**config.mk**
```make
export PLATFORM = ihp-sg13g2
export DESIGN_NAME = pc_sequencer
export DESIGN_NICKNAME = d
export VERILOG_FILES = /design/src/rtl/pc_sequencer.sv
export SDC_FILE = /design/constraint.sdc
export NUM_CORES = 1
export LEC_CHECK = 0
export BUFFER_PORTS_ARGS = -buffer_cell sg13g2_buf_2
export CORE_ASPECT_RATIO = 1.25
export CORE_MARGIN = 20
export CORE_UTILIZATION = 54
export DETAILED_ROUTE_END_ITERATION = 10
export GPL_TIMING_DRIVEN = 0
export PLACE_DENSITY = 0.83
export SYNTH_ARGS = -nofsm -noshare
export SYNTH_HDL_FRONTEND = slang
export SYNTH_SLANG_ARGS = --single-unit
```
**constraint.sdc**
```tcl
create_clock -name clk -period 2.1 [get_ports clk]
set_input_delay 0.21 -clock clk [delete_from_list [all_inputs] [get_ports clk]]
set_output_delay 0.21 -clock clk [all_outputs]
set_load 0.01 [all_outputs]
```
**src/rtl/pc_sequencer.sv**
```systemverilog
// Program-counter unit: registered fetch address, opcode-selected next address,
// and a return-address stack with sticky overflow/underflow flags.
module pc_sequencer #(
  parameter int ADDR_WIDTH  = 16,
  parameter int START_ADDR  = 'h400,
  parameter int STEP        = 1,
  parameter int STACK_DEPTH = 8,
  parameter int CNT_WIDTH   = $clog2(STACK_DEPTH + 1)
) (
  input  logic                  clk,
  input  logic                  clearN,
  input  logic                  pcWrite,
  input  logic [2:0]            op,
  input  logic [ADDR_WIDTH-1:0] target,
  input  logic [ADDR_WIDTH-1:0] offset,
  input  logic                  errClear,
  output logic [ADDR_WIDTH-1:0] pc,
  output logic [CNT_WIDTH-1:0]  stackCount,
  output logic                  stackFull,
  output logic                  stackEmpty,
  output logic                  overflowErr,
  output logic                  underflowErr
);

  typedef enum logic [2:0] {
    OP_HOLD    = 3'd0,
    OP_INC     = 3'd1,
    OP_BRANCH  = 3'd2,
    OP_JUMP    = 3'd3,
    OP_CALL    = 3'd4,
    OP_RET     = 3'd5,
    OP_RESTART = 3'd6,
    OP_RSVD    = 3'd7
  } op_e;

  localparam int IDX_W = (STACK_DEPTH > 1) ? $clog2(STACK_DEPTH) : 1;
  localparam logic [ADDR_WIDTH-1:0] START_A = ADDR_WIDTH'(START_ADDR);
  localparam logic [ADDR_WIDTH-1:0] STEP_A  = ADDR_WIDTH'(STEP);
  localparam logic [CNT_WIDTH-1:0]  DEPTH_C = CNT_WIDTH'(STACK_DEPTH);

  logic [ADDR_WIDTH-1:0] pc_q, pc_d;
  logic [CNT_WIDTH-1:0]  cnt_q, cnt_d;
  logic                  ovf_q, ovf_d;
  logic                  unf_q, unf_d;
  logic [ADDR_WIDTH-1:0] stack_q [STACK_DEPTH];

  logic                  push_en;
  logic [ADDR_WIDTH-1:0] push_val;
  logic [IDX_W-1:0]      wr_idx;
  logic [IDX_W-1:0]      top_idx;
  logic                  full;
  logic                  empty;

  assign full    = (cnt_q == DEPTH_C);
  assign empty   = (cnt_q == '0);
  assign wr_idx  = IDX_W'(cnt_q);
  assign top_idx = IDX_W'(cnt_q - 1'b1);

  always_comb begin
    // NOTE: every variable gets a default before the case so no path leaves it unassigned (no latch).
    pc_d     = pc_q;
    cnt_d    = cnt_q;
    ovf_d    = ovf_q & ~errClear;
    unf_d    = unf_q & ~errClear;
    push_en  = 1'b0;
    push_val = pc_q + STEP_A;

    if (pcWrite) begin
      case (op_e'(op))
        OP_INC:    pc_d = pc_q + STEP_A;
        OP_BRANCH: pc_d = pc_q + offset;
        OP_JUMP:   pc_d = target;
        OP_CALL: begin
          if (full) begin
            ovf_d = 1'b1;
          end else begin
            push_en = 1'b1;
            pc_d    = target;
            cnt_d   = cnt_q + 1'b1;
          end
        end
        OP_RET: begin
          if (empty) begin
            unf_d = 1'b1;
          end else begin
            pc_d  = stack_q[top_idx];
            cnt_d = cnt_q - 1'b1;
          end
        end
        OP_RESTART: begin
          pc_d  = START_A;
          cnt_d = '0;
        end
        default: ;  // HOLD and reserved leave everything as is
      endcase
    end
  end

  // NOTE: state registers use non-blocking assignments so all flops update together at the edge.
  always_ff @(posedge clk or negedge clearN) begin
    if (!clearN) begin
      pc_q  <= START_A;
      cnt_q <= '0;
      ovf_q <= 1'b0;
      unf_q <= 1'b0;
    end else begin
      pc_q  <= pc_d;
      cnt_q <= cnt_d;
      ovf_q <= ovf_d;
      unf_q <= unf_d;
    end
  end

  // NOTE: stack storage is deliberately not reset; entries above stackCount are never read.
  always_ff @(posedge clk) begin
    if (push_en) stack_q[wr_idx] <= push_val;
  end

  assign pc           = pc_q;
  assign stackCount   = cnt_q;
  assign stackFull    = full;
  assign stackEmpty   = empty;
  assign overflowErr  = ovf_q;
  assign underflowErr = unf_q;

endmodule

```
Word-level counts from Yosys, hierarchy flattened:

Memories as Yosys holds them, arrays and structs flattened.
Index checks and enable logic that the tools add are counted.

* $add $sub $neg: 4
* equal/unequal tests: 9
* multiplexer cells: 17
* bitwise logic cells: 3
* reduce and logical (&&, ||, !) cells: 5

Operators by type and width (count)
* $pmux W16 S6: 1
* $mux W16: 2
* $add A16 B1 Y16 const B: 1
* $add A16 B16 Y16: 1
* $pmux W4 S3: 1
* $mux W1: 11
* $eq A3 B3 Y1 const B: 3
* $mux W4: 2
* $reduce_and A4 Y1: 2
* $eq A3 B2 Y1 const B: 2
* $reduce_bool A6 Y1: 1
* $add A4 B1 Y4 const B: 1
* $eq A4 B4 Y1 const B: 1
* $logic_not A4 Y1: 1
* $ne A2 B2 Y1 const B: 2
* $sub A4 B1 Y4 const B: 1
* $eq A3 B1 Y1 const B: 1
* $reduce_bool A3 Y1: 1
* $and A1 B1 Y1: 2
* $not A1 Y1: 1

* bits in registers: 22
* memory bits (writable): 128
* input bits: 39
* output and inout port bits: 24
* memories: 1

Memory list
* stack_q: depth 8, width 16, read ports 1, clocked after memory_dff 0, wr ports 1, line 45 `logic [ADDR_WIDTH-1:0] stack_q [STACK_DEPTH];`

Longest topological paths before layout:

Gate-level depths: netlist of run 1.

* depth after elaboration: 6
* mapped depth: 11

Least setup slack after synthesis of run 1:

No wires, ideal clock.

* kind: register to register
* from: register pc_q[2], in the netlist pc[2]
* to: register pc_q[14], in the netlist pc[14]
* setup time: 0.132 ns
* arrival: 1.404 ns
* setup slack: 0.564 ns
* cell stages (with the launch flop): 11
* path buffers: 2
* cells stage by stage: dfrbpq_1 -> buf_16 -> nand4_1 -> nor4_2 -> xnor2_1 -> buf_4 -> a21oi_1 -> a21o_1 -> a22oi_1 -> or2_1 -> nand4_1

* word-level cells in the longest chain between the ends: 2
* elaborated cells on any way between the ends: 3

Ends and longest elaborated chain
* from (decl): line 41 `logic [ADDR_WIDTH-1:0] pc_q, pc_d;`
* from (signal assigned): line 107 `pc_q <= pc_d;`
* $add A16 B16 Y16 / $add A16 B1 Y16 (equally long branches): line 71, 70
* $pmux W16 S6 *: line 69 `case (op_e'(op))`

Every way passes the cells marked *; elsewhere a longest branch is shown, timed or not.
A chain may end at the register's enable or synchronous reset.

Worst setup path in the final report of run 1:

* from: register cnt_q[0], in the netlist stackCount[0]
* to: memory stack_q[7][0]

* word-level cells in the longest chain between the ends: 6

Ends and longest elaborated chain
* from (decl): line 42 `logic [CNT_WIDTH-1:0] cnt_q, cnt_d;`
* from (signal assigned): line 108 `cnt_q <= cnt_d;`
* $eq A4 B4 Y1: line 54 `assign full = (cnt_q == DEPTH_C);`
* $mux W1: line 74 `if (full) begin`
* $mux W1: line 69
* $mux W1: line 68 `if (pcWrite) begin`
* $mux W1: line 116 `if (push_en) stack_q[wr_idx] <= push_val;`
* $mux W1 (not written as such): line 116
* to (decl): line 45

Several ways; a longest one is shown, not always the timed one.

==> results of run 1 <==
area by class of cell:
type / instances / area share
buffer: 99 / 0.0599
clock buffer: 49 / 0.0769
clock inverter: 10 / 0.00278
inverter: 21 / 0.00584
multi-input combinational: 668 / 0.370
sequential: 150 / 0.376
tie: 128 / 0.0475
timing repair buffer: 132 / 0.0615
cell usage after synthesis (6+ instances only):
cell      count
dfrbpq_1    150
o21ai_1     142
nand2_1     137
nor2_1       81
a21oi_1      70
buf_1        50
mux4_1       32
buf_2        24
inv_1        21
nand3_1      21
a22oi_1      18
mux2_1       18
xnor2_1      16
a221oi_1     15
xor2_1       14
a21o_1       13
nor3_1       13
and2_1       12
buf_4        12
nand2b_1     11
nand4_1      10
nor2b_1      10
buf_8         9
or2_1         8
nand3b_1      6
worst reg2reg max path, delay by kind of cell, from the launching register on:
kind                   cells  stage delay [ps]
buffers and inverters     11             1420
flip-flops                 1              190
AND/OR/NAND/NOR            1              100
AO/OA/AOI/OAI              1              180
repair_timing:
item                                    CTS  global route
endpoints found under the setup margin  108            79
hold endpoints to repair                  1             0
setup buffers                             2             1
gates resized for setup                  26            16
hold buffers                              1             0
pin swaps                                 1             1
registers in the layout (all words and copies together), names as in the netlist:
| register | count |
|---|---|
| overflowErr | 1 |
| pc | 16 |
| stack_q | 128 |
| stackCount | 4 |
| underflowErr | 1 |
where the power goes:
| group | internal (mW) | total (mW) | switching (mW) |
|---|---|---|---|
| Sequential | 4.93 | 5.24 | 0.307 |
| Clock | 2.27 | 3.34 | 1.06 |
| Combinational | 1.68 | 3.31 | 1.63 |
per-stage QoR:
step	setup TNS, ps	instance area [um2]	total power [mW]	utilization
after global routing	-28.0	19600	12.3	0.692
after global placement	0	17300	8.13	0.611
final	0	19600	11.9	0.692
after floorplan	0	16800	7.46	-
after CTS	0	19500	11.7	0.689
after detailed placement	-40210	17800	8.35	0.629
path summary, 6_finish.rpt:
kind                       slack (ps)  depth (start not counted)             end
min in group asynchronous         330                          2          pc[15]
hold reg to reg                   290                          2  stack_q[5][15]
setup reg to reg                   50                         13   stack_q[7][0]
max in group asynchronous        1430                          3     overflowErr
setup / recovery                   50                         13   stack_q[7][0]
hold / removal                     90                          3    underflowErr
routing by layer:
layer	up-vias	routed length, um	GRT usage
Metal1	3940	-	-
Metal2	4010	20400	0.323
Metal3	628	15000	0.155
Metal4	11	5110	0.0160
Metal5	-	49	0
cell families after synthesis:
kind of cell,Yosys count,share of synthesized area
compound gates,258,0.158
xor+xnor,30,0.0275
buf+inv,120,0.0797
flops,150,0.464
mux,50,0.0976
other cells,1,0.000458
simple gates,330,0.173
==> flow_metrics.tcl, run 1 <==
set metrics [dict create \
    via_per_inst 6.83 \
    grt_pass1_wl_um 60200 \
    holdCritStartpoint "pcWrite" \
    ys_warn_count 1 \
    path_buf_inv 11 \
    nWellTaps 0 \
    synth_top_cell_by_area "dfrbpq_1" \
    violations "max-fanout violations" \
    path_max_fanout 8 \
    area_growth_pct 23.4 \
    cts-htree-levels 5 \
    layout_setup_ws_ps 50.5 \
    hold-worst-slack_ps 90.3 \
    fin_cells 1257 \
    synth_seq_area_share 0.464 \
    globalplace.congestion 0.493 \
    die_w_um 193 \
    hold_path_class "input port to flip-flop" \
    die_h_um 232 \
    io_pins 63 \
    ys_seq_elements 150 \
    p_per_area_mw_per_mm2 608 \
    crit_top_cell "buf_2" \
    max_freq_mhz 488 \
    vias 8589 \
    initial_utilization 0.560 \
    ff_latch_area_mm2 0.00735 \
    arrival_ps 2260 \
    irDropWorstVdd_v 0.0107 \
    worstReg2RegStart "stackCount[0]" \
    globalRoute.totalOverflow 0 \
    critPathSlowestCell "dfrbpq_1" \
    cts_sinks 150 \
    layout.nets 1288 \
    cts_tree "done" \
    ys_top_cells_by_area "dfrbpq_1, o21ai_1, mux4_1" \
    status "finished with violations" \
    path_clk_slew_ps 30 \
    finalMaxSlewViolations 0 \
    period_minus_slack_ps 2050 \
    finalHoldViolations 0 \
    dpl.hpwl_um 29900 \
    drt_iter0_drc 1038 \
    cts_buffers 49 \
    fp.dieArea_mm2 0.0447 \
    synth_top_cell_area_share 0.464 \
    final_common_cell "dfrbpq_1" \
    skew_ps 8.12 \
    p_leak_nw 692 \
    setup_violations 0 \
    path_class "flip-flop to flip-flop" \
    grt_max_degree 17 \
    relSlewSlack 0.815 \
    cap_viol_max_count 0 \
    cts.path.max_buffers 3 \
    drv_fanout 1 \
    crit_chain "buf_4 > buf_4 > buf_4 > buf_8 > buf_4 > buf_8 > buf_2 > buf_2 > nand4_1 > buf_2 > buf_2 > buf_2 > o21ai_1" \
    port_buffers 55 \
    period_share 0.976 \
    grt_pass1_vias 7965 \
    first_pass_iters 5 \
    track_usage 0.119 \
    clockRootBuffer "buf_8" \
    start_kind "flip-flop" \
    num_rows 49 \
    grt_antenna_before_repair 0 \
    placedCellCount 1194 \
    layout-drive-gt1-share 0.151 \
    nFillCells 1279 \
    postSynthCellCount 939 \
    num_antenna_cells 0 \
    ys_types 37 \
    core_area_mm2 0.0283 \
    critPathLaunch "stackCount[0]" \
    pre_cts_slack_ps -778 \
    end_kind "flip-flop" \
    worst_pin_slew_ps 464 \
    layout_common_cells "dfrbpq_1, o21ai_1, nand2_1" \
    cp_data_required_time_ps 2310 \
    routed_wl_um 40600 \
    drc 0 \
    postRouteAntennaNets 0 \
    worstSkewPairLatency_ps 370 \
    wl_per_cell_um 32.3 \
    syn_avg_cell_area_um2 16.9 \
    crit_family "buffers and inverters" \
    synth_ff_type "dfrbpq_1" \
    synth_area_mm2 0.0158 \
    critPathMaxStageDelay_ps 190 \
    multi_input_area_mm2 0.00723 \
]
Note: power is estimated with default switching activity, not from simulation.
==> run 2, diff against run 1 <==
--- a/config.mk
+++ b/config.mk
@@ -11,7 +11,7 @@
 export CORE_UTILIZATION = 54
 export DETAILED_ROUTE_END_ITERATION = 10
 export GPL_TIMING_DRIVEN = 0
-export PLACE_DENSITY = 0.83
+export PLACE_DENSITY = 0.79
 export SYNTH_ARGS = -nofsm -noshare
 export SYNTH_HDL_FRONTEND = slang
 export SYNTH_SLANG_ARGS = --single-unit
==> run 2 against run 1 <==
- the flow still finishes with violations (max-fanout violations)
- sequential power about the same
- total power decreased by 1.1%
- via count decreased by 4.1%
- clock skew decreased by 1.3 ps
- maximum frequency increased by 1.7%
- global-route usage decreased by 0.44 points
- setup slack improved by 35 ps
- sequential cell count unchanged
- final cell count unchanged
- hold slack got worse by 64 ps
- cell area decreased by 0.25%
- largest power group unchanged
==> flow_metrics.tcl, run 2 (synthesis gave the netlist of run 1 again) <==
set metrics [dict create \
    setup_violations 0 \
    reg2reg_to "pc[10]" \
    fp.dieArea_mm2 0.0447 \
    die_w_um 193 \
    critPathSlowestCell "a221oi_1" \
    wl_per_cell_um 30.6 \
    worstReg2RegStart "pc[6]" \
    final_common_cell "dfrbpq_1" \
    globalplace.congestion 0.462 \
    skew_ps 6.80 \
    path_class "flip-flop to flip-flop" \
    grt_pass1_wl_um 57800 \
    grt_max_degree 17 \
    holdCritStartpoint "errClear" \
    track_usage 0.115 \
    period_share 0.959 \
    hold-worst-slack_ps 26.4 \
    wl_metal3_um 15200 \
    vias 8234 \
    grt_antenna_before_repair 0 \
    routed_wl_um 38500 \
    irDropWorstVdd_v 0.00708 \
    critPathMaxStageDelay_ps 230 \
    die_h_um 232 \
    port_buffers 55 \
    p_leak_nw 689 \
    globalRoute.totalOverflow 0 \
    num_rows 49 \
    rrSetupSlack_ps 90 \
    arrival_ps 2260 \
    initial_utilization 0.560 \
    start_kind "flip-flop" \
    dpl.hpwl_um 30100 \
    core_area_mm2 0.0283 \
    rsz0062_at_grt "no" \
    cap_viol_max_count 0 \
    period_minus_slack_ps 2010 \
    layout.nets 1288 \
    cts-hold-fix-buffers 0 \
    min_to "underflowErr" \
    postRouteAntennaNets 0 \
    drt_iter0_drc 710 \
    hold_path_class "input port to flip-flop" \
    cts_sinks 150 \
    hold_path_depth 2 \
    layout-drive-gt1-share 0.152 \
    drc 0 \
    cts-htree-levels 5 \
    io_pins 63 \
    cts_tree "done" \
    finalHoldViolations 0 \
    cts.path.max_buffers 3 \
    max_freq_mhz 496 \
    placedCellCount 1194 \
    num_antenna_cells 0 \
    crit_chain "buf_16 > buf_1 > nand4_1 > buf_2 > or2_2 > nor2_1 > xnor2_1 > buf_4 > buf_2 > o21ai_1 > a221oi_1 > a21oi_1 > a21oi_1" \
    reg2reg_depth 13 \
    drv_fanout 1 \
    grt_pass1_vias 7862 \
    finalMaxSlewViolations 0 \
    wl_metal4_um 3750 \
    largest_register_ffs 128 \
    p_per_area_mw_per_mm2 603 \
    status "finished with violations" \
    fin_tns_setup_ps 0 \
    place_area_mm2 0.0178 \
    first_pass_iters 5 \
    path_max_fanout 8 \
    nWellTaps 0 \
    worstSkewPairLatency_ps 370 \
    via_per_inst 6.55 \
    end_kind "flip-flop" \
    layout_common_cells "dfrbpq_1, o21ai_1, nand2_1" \
    worst_pin_slew_ps 457 \
    violations "max-fanout violations" \
    fin_cells 1257 \
    largest_register "stack_q" \
    cts_buffers 49 \
    drt-metal2-wl_um 19500 \
    final_cell_area_mm2 0.0195 \
    cp_data_required_time_ps 2350 \
    area_growth_pct 23.1 \
    path_clk_slew_ps 30 \
    clockRootBuffer "buf_8" \
    nFillCells 1298 \
    relSlewSlack 0.818 \
]
[run 2: cell types whose count changed in the layout (fill, tap and decap cells not counted), sizes merged]
cell / previous run / this run
buf: 279 / 280
dlygate4sd3: 1 / 0
[run 2: area by class of cell]
class / instances / area [um2] / area share
Sequential cell: 150 / 7350 / 0.377
Clock inverter: 10 / 54.4 / 0.00279
Timing Repair Buffer: 132 / 1170 / 0.0600
Inverter: 21 / 114 / 0.00586
Buffer: 99 / 1160 / 0.0592
Tie cell: 128 / 929 / 0.0476
Multi-Input combinational cell: 668 / 7230 / 0.371
Clock buffer: 49 / 1500 / 0.0771
[run 2: worst max-delay path by stage]
stage                       start             end  slack (ps)
detailed placement  stackCount[0]   stack_q[7][2]        -780
global route        stackCount[0]           pc[0]           4
floorplan                   pc[2]          pc[14]         560
CTS                 stackCount[0]           pc[0]           3
finish                      pc[6]          pc[10]          90
global placement            pc[2]  stack_q[1][13]         160
[run 2: metrics by stage]
step,utilization,power (mW),setup slack (ps)
6_report,0.690,11.8,85.7
5_1_grt,0.690,12.2,3.73
4_1_cts,0.688,11.7,3.10
3_5_place_dp,0.629,8.36,-779
3_3_place_gp,0.611,8.13,161
2_1_floorplan,-,7.46,564
[run 2: timing repair]
item | in CTS | in global routing
setup buffers | 4 | 0
pin swaps | 2 | 0
endpoints found under the hold margin | 0 | 0
gates resized for setup | 23 | 15
endpoints found under the setup margin | 108 | 74
[run 2: routing by layer]
layer,up-vias,global-route usage,share of wire
Metal1,3933,-,-
Metal2,3825,0.302,0.51
Metal4,5,0.0122,0.097
Metal5,-,0,0.00055
Metal3,471,0.159,0.40
[run 2: critical path, delay by kind of cell, from the launching register on]
family	cells	cell delay, ps
AOI/OAI and AO/OA	4	510
xor gates and xnor gates	1	130
buffers and inverters	5	680
DFF	1	220
and+or+nand+nor	3	380
[run 2: where the power goes]
part / internal, mW / switching, mW
sequential: 4.93 / 0.281
combinational: 1.66 / 1.58
clock: 2.27 / 1.03
total: 8.86 / 2.89
==> run 3, diff against run 2 <==
--- a/config.mk
+++ b/config.mk
@@ -5,13 +5,14 @@
 export SDC_FILE = /design/constraint.sdc
 export NUM_CORES = 1
 export LEC_CHECK = 0
+export ABC_AREA = 1
 export BUFFER_PORTS_ARGS = -buffer_cell sg13g2_buf_2
 export CORE_ASPECT_RATIO = 1.25
 export CORE_MARGIN = 20
 export CORE_UTILIZATION = 54
 export DETAILED_ROUTE_END_ITERATION = 10
 export GPL_TIMING_DRIVEN = 0
-export PLACE_DENSITY = 0.79
+export PLACE_DENSITY = 0.8
 export SYNTH_ARGS = -nofsm -noshare
 export SYNTH_HDL_FRONTEND = slang
 export SYNTH_SLANG_ARGS = --single-unit
==> run 3 against run 2 <==
- the flow still finishes with violations (max-fanout violations)
- first-iteration DRC count decreased by 5.2%
- register-to-register slack is essentially flat
- via count shrank 4.1%
- clock power hardly changed
- clock skew about the same
- maximum frequency increased by 0.19%
- utilization up 2.0 points
- die area is 10% lower
- largest cell class unchanged
==> flow_metrics.tcl, run 3 <==
set metrics [dict create \
    worst_pin_slew_ps 302 \
    drt_iter0_drc 673 \
    cts-hold-fix-buffers 0 \
    postRouteAntennaNets 0 \
    end_kind "flip-flop" \
    dpl.hpwl_um 26000 \
    die_w_um 183 \
    largest_register_ffs 128 \
    holdCritStartpoint "errClear" \
    setup_violations 0 \
    critPathMaxStageDelay_ps 200 \
    track_usage 0.116 \
    start_kind "flip-flop" \
    hold_path_class "input port to flip-flop" \
    crit_chain "nand2_2 > nor3_2 > nand2_2 > nor2_2 > inv_2 > nor2_2 > inv_2 > nor2_2 > inv_2 > nor3_2 > inv_2 > nor2_2 > inv_2 > nor2_2 > nand2_2 > buf_1 > xnor2_1 > buf_4 > nor2_1 > nor4_1 > a22oi_1" \
    syn_avg_cell_area_um2 15.3 \
    final_common_cell "dfrbpq_1" \
    synth_ff_type "dfrbpq_1" \
    path_class "flip-flop to flip-flop" \
    ys_warn_count 1 \
    ys_top_cells_by_area "dfrbpq_1, a21oi_1, nor2_1" \
    die_h_um 219 \
    hold_path_depth 4 \
    initial_utilization 0.558 \
    finalHoldViolations 0 \
    core_area_mm2 0.0249 \
    irDropWorstVdd_v 0.00614 \
    synth.most_common_cell "dfrbpq_1" \
    globalRoute.totalOverflow 0 \
    reg2reg_depth 21 \
    period_minus_slack_ps 2010 \
    nWellTaps 0 \
    max_freq_mhz 497 \
    num_antenna_cells 0 \
    io_pins 63 \
    drc 0 \
    cap_viol_max_count 0 \
    fin_tns_setup_ps 0 \
    routed_wl_um 34700 \
    grt-busiest-layer "Metal2" \
    arrival_ps 2250 \
    cts_tree "done" \
    worstSkewPairLatency_ps 370 \
    area_growth_pct 27.2 \
    grt_antenna_before_repair 0 \
    wl_per_cell_um 27.9 \
    ys_seq_elements 150 \
    fp.dieArea_mm2 0.0402 \
    period_share 0.957 \
    skew_ps 7.21 \
    status "finished with violations" \
    synth_top_cell_by_area "dfrbpq_1" \
    vias 7898 \
    cts_buffers 49 \
    path_clk_slew_ps 30 \
    layout-drive-gt1-share 0.137 \
    drv_fanout 1 \
    postSynthCellCount 910 \
    utilization 0.710 \
    path_buf_inv 7 \
    grt_max_degree 17 \
    cts_sinks 150 \
    via_per_inst 6.34 \
    grt_pass1_wl_um 52600 \
    cts.path.max_buffers 3 \
    largest_register "stack_q" \
    p_total_mw 11.1 \
    violations "max-fanout violations" \
    metal3_usage 0.164 \
    path_max_fanout 8 \
    worstReg2RegStart "pc[0]" \
    min_to "overflowErr" \
    synth_seq_area_share 0.529 \
    relSlewSlack 0.880 \
    cp_data_required_time_ps 2340 \
    finalMaxSlewViolations 0 \
    synth_area_mm2 0.0139 \
    ys_types 30 \
    grt_pass1_vias 7663 \
    reg2reg_to "pc[13]" \
    yosys-top-cells-count "dfrbpq_1, nor2_1, a21oi_1, nand2_1, a22oi_1" \
    hold-worst-slack_ps 44.8 \
    synth_top_cell_area_share 0.529 \
    gr-usage-metal2 0.300 \
    p_per_area_mw_per_mm2 631 \
    globalplace.congestion 0.521 \
    rsz0062_at_grt "yes" \
    layout_common_cells "dfrbpq_1, nor2_1, tiehi" \
    p_leak_nw 562 \
    first_pass_iters 4 \
    use_metal4 0.0165 \
    critPathSlowestCell "dfrbpq_2" \
    port_buffers 62 \
    layout.nets 1277 \
    rrSetupSlack_ps 90 \
    crit_family "simple AND/OR/NAND/NOR gates" \
    cts-htree-levels 5 \
    num_rows 46 \
    clockRootBuffer "buf_8" \
]
-- run 3: how the worst max path moves through the flow --
stage | end | depth (start not counted) | slack [ps] | startpoint
floorplan | pc[13] | 19 | 300 | pc[2]
global placement | pc[13] | 19 | -20 | pc[2]
detailed placement | pc[9] | 15 | -200 | stackCount[0]
CTS | pc[9] | 15 | 0.9 | stackCount[0]
global route | pc[14] | 20 | -40 | pc[1]
finish | pc[13] | 21 | 90 | pc[0]
-- run 3: where the power goes --
| group | internal, mW | switching, mW |
|---|---|---|
| clock | 2.27 | 1.02 |
| combinational | 0.798 | 1.39 |
| sequential | 5.26 | 0.404 |
-- run 3: per-stage QoR --
stage,instance area [um2],worst slack (ps),std cells
floorplan,14800,303,1037
global placement,15400,-15.5,1099
detailed placement,15800,-197,1160
CTS,17400,0.920,1220
global route,17700,-37.1,1246
finish,17700,89.4,1246
-- run 3: cells by family (layout without fill, tap and decap cells) --
| group | count (synthesis) | in the layout | share of synthesized area |
|---|---|---|---|
| AO/OA/AOI/OAI | 249 | 249 | 0.175 |
| XOR/XNOR | 16 | 16 | 0.0167 |
| buffers and inverters | 122 | 331 | 0.0574 |
| flip-flops | 150 | 150 | 0.529 |
| other | 1 | 128 | 0.000523 |
| AND/OR/NAND/NOR | 372 | 372 | 0.221 |
-- run 3: tightest hold or removal path, stage by stage --
cell     delay [ps]
buf_2            50
inv_1            30
nand2_1          40
o21ai_1          40
-- run 3: cell type report --
| class | instances | area, um2 |
|---|---|---|
| inverter | 74 | 421 |
| buffer | 48 | 383 |
| clock inverter | 10 | 54.4 |
| fill | 1157 | 7210 |
| clock buffer | 49 | 1500 |
| timing repair buffer | 150 | 1250 |
| multi-input combinational | 637 | 5770 |
| tie | 128 | 929 |
| sequential | 150 | 7360 |
-- run 3: repair_timing --
action / 4_1_cts / 5_1_grt
setup buffers: 1 / 26
resized for setup: 8 / 25
pin swaps: 1 / 17
gates cloned: 0 / 0
setup endpoints to repair: 14 / 58
-- run 3: layer usage --
metal	routed length [um]	up-vias
Metal5	21	-
Metal4	3870	5
Metal3	14000	477
Metal2	16900	3644
Metal1	-	3772
